==> src/rtl/systolic_operand_feeder.sv <==
// Operand feeder for an NxN output-stationary MAC array: diagonally skews A columns / B rows onto
// the array edges, then zero-flushes. Optional stall counter enabled by defining FEEDER_STALL_CNT_EN.
module systolic_operand_feeder #(
  parameter int N = 4,
  parameter int W = 32
) (
  input  logic           clk,
  input  logic           rst,
  input  logic           start,
  input  logic [15:0]    k_len,
  input  logic           in_valid,
  output logic           in_ready,
  input  logic [N*W-1:0] a_col,
  input  logic [N*W-1:0] b_row,
  output logic [N*W-1:0] left_edge,
  output logic [N*W-1:0] top_edge,
  output logic           pe_clear,
  output logic           busy,
  output logic           done,
  output logic [15:0]    stall_cnt
);

  typedef enum logic [2:0] {IDLE, CLEAR, STREAM, FLUSH, DONE} state_t;

  // Flush covers skew drain, array propagation and the final accumulate.
  localparam int FW = $clog2(2 * N);
  localparam logic [FW-1:0] FLUSH_LAST = FW'(2 * N - 2);

  state_t        state;
  logic [15:0]   k_lat;
  logic [15:0]   beat_cnt;
  logic [FW-1:0] flush_cnt;
  logic          accept;

  assign accept = in_valid && in_ready;

  always_ff @(posedge clk) begin
    if (rst) begin
      state     <= IDLE;
      k_lat     <= '0;
      beat_cnt  <= '0;
      flush_cnt <= '0;
      in_ready  <= 1'b0;
      pe_clear  <= 1'b0;
      busy      <= 1'b0;
      done      <= 1'b0;
    end else begin
      pe_clear <= 1'b0;
      done     <= 1'b0;
      case (state)
        IDLE: begin
          if (start) begin
            state    <= CLEAR;
            k_lat    <= k_len;
            pe_clear <= 1'b1;
            busy     <= 1'b1;
          end
        end
        CLEAR: begin
          beat_cnt  <= '0;
          flush_cnt <= '0;
          if (k_lat == 16'd0) begin
            state <= FLUSH;
          end else begin
            state    <= STREAM;
            in_ready <= 1'b1;
          end
        end
        STREAM: begin
          if (accept) begin
            beat_cnt <= beat_cnt + 16'd1;
            if (beat_cnt + 16'd1 == k_lat) begin
              state    <= FLUSH;
              in_ready <= 1'b0;
            end
          end
        end
        FLUSH: begin
          if (flush_cnt == FLUSH_LAST) begin
            state <= DONE;
            done  <= 1'b1;
          end else begin
            flush_cnt <= flush_cnt + FW'(1);
          end
        end
        DONE: begin
          state <= IDLE;
          busy  <= 1'b0;
        end
        default: state <= IDLE;
      endcase
    end
  end

  // Lane i has i+1 stages; non-accepting cycles inject MAC-neutral zeros.
  for (genvar i = 0; i < N; i++) begin : g_lane
    logic [W-1:0] a_dly [0:i];
    logic [W-1:0] b_dly [0:i];

    always_ff @(posedge clk) begin
      if (rst) begin
        for (int s = 0; s <= i; s++) begin
          a_dly[s] <= '0;
          b_dly[s] <= '0;
        end
      end else begin
        a_dly[0] <= accept ? a_col[i*W +: W] : '0;
        b_dly[0] <= accept ? b_row[i*W +: W] : '0;
        for (int s = 1; s <= i; s++) begin
          a_dly[s] <= a_dly[s-1];
          b_dly[s] <= b_dly[s-1];
        end
      end
    end

    assign left_edge[i*W +: W] = a_dly[i];
    assign top_edge[i*W +: W]  = b_dly[i];
  end

`ifdef FEEDER_STALL_CNT_EN
  logic [15:0] stall_q;

  // Zeroed as the tile begins so it reads 0 while pe_clear is high.
  always_ff @(posedge clk) begin
    if (rst) begin
      stall_q <= '0;
    end else if (state == IDLE && start) begin
      stall_q <= '0;
    end else if (state == STREAM && !in_valid && stall_q != 16'hFFFF) begin
      stall_q <= stall_q + 16'd1;
    end
  end

  assign stall_cnt = stall_q;
`else
  assign stall_cnt = '0;
`endif

endmodule

==> config.mk <==
export PLATFORM = asap7
export DESIGN_NAME = systolic_operand_feeder
export DESIGN_NICKNAME = d
export VERILOG_FILES = /design/src/rtl/systolic_operand_feeder.sv
export SDC_FILE = /design/constraint.sdc
export NUM_CORES = 1
export LEC_CHECK = 0
export ABC_AREA = 1
export ABC_CLOCK_PERIOD_IN_PS = 322
export BUFFER_PORTS_ARGS = -buffer_cell BUFx2_ASAP7_75t_R
export CORE_ASPECT_RATIO = 1.5
export CORE_MARGIN = 1
export CORE_UTILIZATION = 40
export CORNER = TC
export DETAILED_ROUTE_END_ITERATION = 10
export PLACE_DENSITY = 0.65
export SLEW_MARGIN = 10
export SYNTH_ARGS = -nofsm -noshare
export SYNTH_HDL_FRONTEND = slang
export SYNTH_SLANG_ARGS = --single-unit
==> constraint.sdc <==
# times in ps, capacitances in fF
create_clock -name clk -period 322 [get_ports clk]
set_clock_uncertainty 10 [all_clocks]
set_input_delay 64.4 -clock clk [delete_from_list [all_inputs] [get_ports clk]]
set_output_delay 64.4 -clock clk [all_outputs]
set_load 1 [all_outputs]
# --- Word-level counts from Yosys, hierarchy flattened ---
# Memory sizes are Yosys's and may differ from the RTL's.
# Index checks and enable logic that the tools add are counted.
# Widths: inputs -> output; s select.
word_totals:
  input_bits: 276
  elab_cells: 117
  out_inout_bits: 276
  ff_bits: 42
  n_memories: 8
  ramBits: 640
classes:
  n_eq_ne: 12
  bitwise_logic: 20
  reduce_logical: 16
  mux: 51
  n_addsub: 2
mem_list:
  columns: ["name", "words", "word_bits", "read_ports", "rd_ports_with_merged_regs", "wr", "line_no", "source"]
  rows:
  - ["g_lane[3].a_dly", 4, 32, 4, 0, 4, "97", "logic [W-1:0] a_dly [0:i];"]
  - ["g_lane[3].b_dly", 4, 32, 4, 0, 4, "98", "logic [W-1:0] b_dly [0:i];"]
  - ["g_lane[2].a_dly", 3, 32, 3, 0, 3, "97", null]
  - ["g_lane[2].b_dly", 3, 32, 3, 0, 3, "98", null]
  - ["g_lane[1].a_dly", 2, 32, 2, 0, 2, "97", null]
  - ["g_lane[1].b_dly", 2, 32, 2, 0, 2, "98", null]
  - ["+2 memories", null, null, null, null, null, null, null]
ops:
  columns: ["operator", "n"]
  rows:
  - ["$mux 32", 28]
  - ["$reduce_or 32->1", 2]
  - ["$pmux 16 s2", 1]
  - ["$or 1x1->1", 18]
  - ["$add 16x1->16 const B", 1]
  - ["$eq 16x16->1", 1]
  - ["$logic_not 16->1", 1]
  - ["$mux 16", 1]
  - ["$mux 3", 5]
  - ["$mux 1", 12]
  - ["$ne 2x2->1 const B", 6]
  - ["$pmux 3 s4", 1]
  - ["$reduce_and 2->1", 4]
  - ["$reduce_and 4->1", 2]
  - ["$eq 3x2->1 const B", 2]
  - ["$eq 3x3->1 const B", 2]
  - ["$pmux 3 s2", 1]
  - ["$reduce_bool 2->1", 3]
  - ["$pmux 1 s2", 2]
  - ["$reduce_or 2->1", 2]
  - ["$add 3x1->3 const B", 1]
  - ["$eq 3x1->1 const B", 1]
  - ["$logic_not 3->1", 1]
  - ["$not 1->1", 2]
  - ["$logic_and 1x1->1", 1]

# --- Depth between registers and ports, before layout ---
# Gate-level depths: netlist of the first run.
logic_depth:
  depth_word: 5
  mapped_depth: 12
  depth_no_buf: 12

# --- Least setup slack after synthesis of the first run ---
# No wires, ideal clock.
synth_timing:
  path_type: "reg2reg"
  startpoint: "reg beat_cnt[4]"
  endpoint: "reg state[1]"
  required_ps: 305.7
  synth_period_minus_slack_ps: 332.2
  path_slack_ps: -10.2
  stages_incl_launch_ff: 12
  setup_ps: 6.3
  arrival_time_ps: 315.9
  path_buffers: 0
  cell_sequence: "DFFHQNx1 NOR2x1 AND2x2 NAND2x1 NOR2x1 NAND2x1 NAND2x1 XOR2x2 NAND3x1 OAI21x1 AND3x2 NOR2x2"
synth_via:
  elab_chain_cells: 4
synth_rtl:
  columns: ["item", "line_no", "source"]
  rows:
  - ["start: declaration", "31", "logic [15:0] beat_cnt;"]
  - ["start signal: assignment", "71", "beat_cnt <= beat_cnt + 16'd1;"]
  - ["$add 16x1->16", "72", "if (beat_cnt + 16'd1 == k_lat) begin"]
  - ["$eq 16x16->1", "72", null]
  - ["$ne 2x2->1 (no line)", null, null]
  - ["$reduce_and 4->1 (no line)", null, null]
  - ["end signal: assignment", "73", "state <= FLUSH;"]
  - ["end signal: assignment", "80", "state <= DONE;"]
  - ["end signal: assignment", "87", "state <= IDLE;"]
  - ["end: declaration", "29", "state_t state;"]
# Every way passes these cells.
# A chain may end at the register's enable or synchronous reset.

# --- Final worst setup path of the first run ---
layout_timing:
  startpoint: "reg beat_cnt[6]"
  endpoint: "reg state[1]"
# Same word-level chain as after synthesis.

==> results of run 1 <==
-- cells in the mapped netlist (9+ instances only) --
library cell and number:
OA21x2 17, BUFx2 279, AND3x1 9, AOI21x1 19, AND2x2 24, NOR3x1 11, DFFHQNx1 682, XOR2x2 9
NAND2x1 38, NOR2x1 423, AND4x1 260, OA211x2 11, OAI21x1 14, INVx1 302
-- kinds of logic (layout without fill, tap and decap cells) --
logic type | Yosys count | count (layout) | share of synthesized area (%)
AND/OR/NAND/NOR | 786 | 786 | 23.35
XOR/XNOR | 13 | 13 | 0.6592
flip-flops | 682 | 682 | 62.44
other | 1 | 16 | 0.01373
AO/OA/AOI/OAI | 80 | 80 | 2.911
buffers and inverters | 583 | 1535 | 10.62
-- power breakdown --
| part | total [mW] | internal, mW | leakage [nW] | switching, mW |
|---|---|---|---|---|
| logic | 0.744 | 0.349 | 191 | 0.395 |
| registers | 2.79 | 2.72 | 150 | 0.0658 |
| clock network | 1.78 | 0.928 | 22.9 | 0.849 |
-- sequential cells by signal, summed over array words and instances, names as in the netlist --
name / flops
done: 1
in_ready: 1
pe_clear: 1
busy: 1
state: 3
g_lane.b_dly: 320
flush_cnt: 3
g_lane.a_dly: 320
k_lat: 16
beat_cnt: 16
-- per-stage QoR --
step	setup slack (ps)	utilization, %
detailed placement	-9.130	44.62
CTS	-13.94	51.89
global route	-25.20	52.18
finish	-17.28	52.18
floorplan	0.05732	-
global placement	-5.158	44.62
-- per-layer routing --
layer / share of wire [%] / vias up / track usage (%) / wire length, microns
M5: 5.5 / 2 / 2.918 / 377
M2: 35 / 10464 / 18.00 / 2403
M6: 0.13 / 2 / 0.3530 / 9
M3: 49 / 1210 / 18.86 / 3420
M4: 9.9 / 367 / 2.980 / 681
M7: 0.26 / - / 0.5772 / 18
M1: - / 8411 / - / -
-- worst paths after layout --
check / startpoint / end / cells past startpoint
max: beat_cnt[6]$_SDFFE_PP0P_ / state[1]$_SDFFE_PP0P_ / 12
min: b_row[9] / g_lane[0].b_dly[0][9]$_SDFF_PP0_ / 4
max reg2reg: beat_cnt[6]$_SDFFE_PP0P_ / state[1]$_SDFFE_PP0P_ / 12
min reg2reg: g_lane[1].b_dly[0][27]$_SDFF_PP0_ / g_lane[1].b_dly[0][59]$_SDFF_PP0_ / 1
-- repair_timing --
item                                   in CTS  in global routing
gates cloned                                1                  1
pin swaps                                   3                 25
setup endpoints to repair                   4                 26
gates resized for setup                     9                  6
endpoints found under the hold margin     276                  3
setup buffers                               5                 10
hold buffers                              559                  3
-- cell usage in the layout, fill, tap and decap left out, types with 14 or more instances in the layout --
| cell | synthesis | final |
|---|---|---|
| BUFx2 | 279 | 1100 |
| DFFHQNx1 | 682 | 682 |
| NOR2x1 | 423 | 419 |
| INVx1 | 302 | 299 |
| AND4x1 | 260 | 260 |
| BUFx3 | 0 | 51 |
| NAND2x1 | 38 | 35 |
| BUFx16f | 0 | 30 |
| AND2x2 | 24 | 22 |
| AOI21x1 | 19 | 19 |
| OA21x2 | 17 | 17 |
| TIELOx1 | 1 | 16 |
| BUFx6f | 2 | 16 |
| OAI21x1 | 14 | 14 |
-- critical path: stages (launching register included) --
cell and delay (ps):
DFFHQNx1 67, NOR2x1 28, BUFx3 27, NAND2x1 13, NOR2x1 18, AOI21x1 16, NOR2x1 23, XNOR2x1 29
NOR3x1 18, NAND2x1 13, OAI21x1 19, AND3x2 35, NOR2x2 10
-- layout make-up --
class | count | share of cell area [%]
clock buffer | 54 | 3.394
clock inverter | 7 | 0.3826
inverter | 302 | 3.234
multi-input combinational | 879 | 21.03
sequential | 682 | 48.32
tap | 254 | 1.800
tie | 16 | 0.1700
timing repair buffer | 1172 | 21.67
==> metrics.yaml, run 1 <==
run_status:
  status: "finished, violations left"
  violations: "negative setup slack"
cts:
  clockBufferDepth: 3
  htree_levels: 2
  cts_tree: "built"
  clk_latency_ps: 97
  clock-sinks: 682
  cts.clk_slew.worst_paths_ps: 20
  cts_buffers: 34
  root_buffer: "BUFx8"
layout:
  syn_to_final_growth_pct: 29.22
  fill_cells: 3405
  nets: 3363
  multiInputGateArea_sq_um: 86.55
  stdcell_count: 3366
  drive_above_1_share_pct: 42.35
  antenna_cells: 0
  final_area_sq_um: 411.6
  seq_area_sq_um: 198.9
floorplan:
  die_x_microns: 25.04
  dieArea_sq_um: 915.5
  core_area_sq_um: 788.8
  ios: 552
  start_util_pct: 40.38
  fp.dieH_microns: 36.56
  num_rows: 127
timing:
  hold_ws_ps: 7.893
  rsz0062_at_grt: "true"
  min_period_ps: 339.3
  finalWorstSetupSlack_ps: -17.28
  setup_viol: 3
  period_share_pct: 105.4
  slew_headroom_pct: 15.63
  tightestPinTransition_ps: 270.0
  final_max_slew_viol_count: 0
  totalNegativeSetupSlack_ps: -34.16
  fmax_mhz: 2947
  finalHoldViolCount: 0
setup_path:
  worstSetupPathType: "flop to flop"
  worstPathArrival_ps: 413
  cp.required_ps: 396
  worstPathMaxFanout: 3
  r2r_setup_slack_ps: -17
  cp-end-kind: "flop"
  startpoint_type: "flop"
power_and_ir_drop:
  finalPower_mw: 5.307
  cellPowerDensity_nw_per_um2: 12890
  irDropWorstVdd_mv: 5.030
  p_leak_nw: 363.1
synth:
  synth_warnings: 3
  syn_area_sq_um: 318.5
  synthArstFlopShare_pct: 0
  synth_top_area_cell: "DFFHQNx1"
  synth-seq-cells: 682
  syn_area_per_cell_sq_um: 0.1485
  ys_seq_area_share_pct: 62.44
  yosys.area.top_type_share_pct: 62.44
  synth_cells: 2145
  synth_ff_type: "DFFHQNx1"
  ys_types: 30
  synth.area.top_cells: "DFFHQNx1 62%, NOR2x1 12%, AND4x1 8.3%"
detailed_routing:
  avgViaCountPerCell: 6.077
  detail_route.wl_per_cell_microns: 2.053
  first_pass_iters: 4
  drc: 0
  ant_nets: 0
  routed_wl_microns: 6910
  drt_iter0_drc: 353
  vias: 20456
place:
  place_hpwl_microns: 4788
  placed_area_sq_um: 352.0
  gp_congestion: 0.6030
  dp_cells: 2725
  portBuffers: 535
global_route:
  grt-ovfl-total: 0
  grt.total_usage_pct: 8.904
  grt_pass1_vias: 20495
  grt_max_degree: 127
  grt_pass1_wl_microns: 10550
worst_hold_path:
  hp-class: "primary input to flop"
run:
  maxCapViolations: 0
No activity file was read; power rests on OpenSTA's default activity.
==> inputs of run 2 (changes only) <==
--- a/config.mk
+++ b/config.mk
@@ -14,6 +14,7 @@
 export CORNER = TC
 export DETAILED_ROUTE_END_ITERATION = 10
 export PLACE_DENSITY = 0.65
+export SETUP_SLACK_MARGIN = 40.0
 export SLEW_MARGIN = 10
 export SYNTH_ARGS = -nofsm -noshare
 export SYNTH_HDL_FRONTEND = slang
==> metrics.yaml, run 2 (synthesized netlist as in run 1, its figures left out) <==
run_status:
  status: "finished, violations left"
  violations: "max-slew violations, negative setup slack"
place:
  gp_congestion: 0.5951  # -1.3%
  portBuffers: 535  # unchanged
  placed_area_sq_um: 351.5  # -0.14%
  dp_cells: 2722  # -0.11%
  place_hpwl_microns: 4836  # +1.0%
global_route:
  grt-ovfl-total: 0  # unchanged
  grt.total_usage_pct: 8.953  # +0.048 points
  grt_max_degree: 129  # +1.6%
  grt_pass1_wl_microns: 10530  # -0.19%
  grt_pass1_vias: 20216  # -1.4%
setup_path:
  cp-end-kind: "flop"
  worstPathArrival_ps: 403  # -10 ps
  startpoint_type: "flop"
  worstSetupPathType: "flop to flop"
  worstPathMaxFanout: 5  # +2
  cp.required_ps: 390  # -7 ps
  r2r_setup_slack_ps: -13  # +4 ps
  ff2ff_path_depth: 12  # unchanged
floorplan:
  fp.dieH_microns: 36.56  # unchanged
  dieArea_sq_um: 915.5  # unchanged
  num_rows: 127  # unchanged
  ios: 552  # unchanged
  die_x_microns: 25.04  # unchanged
  core_area_sq_um: 788.8  # unchanged
  start_util_pct: 40.38  # unchanged
detailed_routing:
  detail_route.wl_per_cell_microns: 2.064  # +0.54%
  vias: 20405  # -0.25%
  first_pass_iters: 4  # unchanged
  drt_iter0_drc: 419  # +19%
  ant_nets: 0  # unchanged
  avgViaCountPerCell: 6.075  # about the same
  route.m3.wl_microns: 3503  # +2.4%
  route.layer.m2.wl_microns: 2352  # -2.1%
  m4WireLength_microns: 659  # -3.2%
  drc: 0  # unchanged
  routed_wl_microns: 6933  # +0.33%
layout:
  stdcell_count: 3359  # -0.21%
  seq_area_sq_um: 198.9  # about the same
  nets: 3357  # -0.18%
  final_area_sq_um: 410.4  # -0.30%
  layout_common_cells: "1,094 x BUFx2, 680 x DFFHQNx1, 419 x NOR2x1, 296 x INVx1, 260 x AND4x1"
  fill_cells: 3393  # -0.35%
  multiInputGateArea_sq_um: 86.44  # -0.12%
  drive_above_1_share_pct: 42.45  # +0.095 points
  syn_to_final_growth_pct: 28.83
  reg.largest.list: "g_lane.a_dly (320), g_lane.b_dly (320)"
  antenna_cells: 0  # unchanged
  final_common_cell: "BUFx2"
cts:
  clk_latency_ps: 93  # -4 ps
  root_buffer: "BUFx8"
  htree_levels: 2  # unchanged
  cts.clk_slew.worst_paths_ps: 19  # about the same
  cts_buffers: 34  # unchanged
  clockBufferDepth: 3  # unchanged
  clock-sinks: 682  # unchanged
  cts_tree: "built"
worst_hold_path:
  hold_depth: 3  # -1
  hp-class: "primary input to flop"
power_and_ir_drop:
  finalPower_mw: 5.255  # -0.98%
  p_leak_nw: 361.3  # -0.50%
  irDropWorstVdd_mv: 5.392  # +7.2%
  cellPowerDensity_nw_per_um2: 12810  # -0.69%
run:
  maxCapViolations: 0  # unchanged
timing:
  setup_viol: 3  # unchanged
  fmax_mhz: 2982  # +1.2%
  min_period_ps: 335.4  # -3.874 ps
  period_share_pct: 104.2  # -1.2 points
  rsz0062_at_grt: "true"
  slew_headroom_pct: -30.24  # -46 points
  tightestPinTransition_ps: 416.8  # +146.8 ps
  finalWorstSetupSlack_ps: -13.40  # +3.874 ps
  finalHoldViolCount: 0  # unchanged
  final_max_slew_viol_count: 71  # +71
==> run 2: cell types whose count changed in the layout (fill, tap and decap cells not counted), sizes merged <==
cell	before	now
BUF	1226	1214
INV	306	310
CKINVDC	3	4
==> run 2: report_power, final <==
part           leakage, nW  switching (mW)  internal (mW)
Combinational          190           0.402          0.366
Clock                 21.3           0.854          0.849
Sequential             150          0.0645           2.72
==> run 2: per-stage QoR <==
step | hold WS, ps | utilization, % | setup slack, ps | TNS, ps
2_1_floorplan | 38.83 | - | 1.799 | 0
3_3_place_gp | 38.81 | 44.56 | -7.390 | -7.772
3_5_place_dp | 39.08 | 44.56 | -11.86 | -18.88
4_1_cts | 0.5044 | 51.86 | -7.855 | -20.50
5_1_grt | 0.7717 | 52.02 | -24.58 | -67.16
6_report | 8.745 | 52.02 | -13.40 | -32.94
==> run 2: layout make-up <==
type	instances	area share [%]
clock inverter	12	0.5472
clock buffer	48	3.073
tie	16	0.1705
tap	254	1.805
inverter	302	3.255
sequential	682	48.47
timing repair buffer	1166	21.61
multi-input combinational	879	21.07
==> run 2: critical path, stage by stage, from the launching register on <==
cell      delay, ps
DFFHQNx1         72
NOR2x2           26
NAND2x2          31
NOR2x2           19
BUFx6f           21
AOI21x1          14
NOR3x1           15
NOR2x1           23
NOR3x1           18
NAND2x1          18
OAI21x1          16
AND3x2           24
NOR2x2            9
==> run 2: worst paths after layout <==
kind,from,endpoint
min,k_len[13],k_lat[13]$_SDFFE_PP0P_
max,beat_cnt[3]$_SDFFE_PP0P_,state[1]$_SDFFE_PP0P_
max reg2reg,beat_cnt[3]$_SDFFE_PP0P_,state[1]$_SDFFE_PP0P_
min reg2reg,g_lane[2].b_dly[0][5]$_SDFF_PP0_,g_lane[2].b_dly[0][37]$_SDFF_PP0_
==> run 2: what timing repair did <==
action                                  in CTS  in global routing
gates resized for setup                     13                  3
endpoints found under the setup margin      12                 83
endpoints found under the hold margin      274                  0
setup buffers                               17                  2
pin swaps                                   21                 12
hold buffers                               555                  0
gates cloned                                 0                  2
==> run 2: routing by layer <==
metal,vias to the layer above,global-route usage [%]
M7,-,0
M2,10407,17.74
M4,398,3.083
M1,8397,-
M3,1201,19.32
M5,2,3.398
M6,0,0
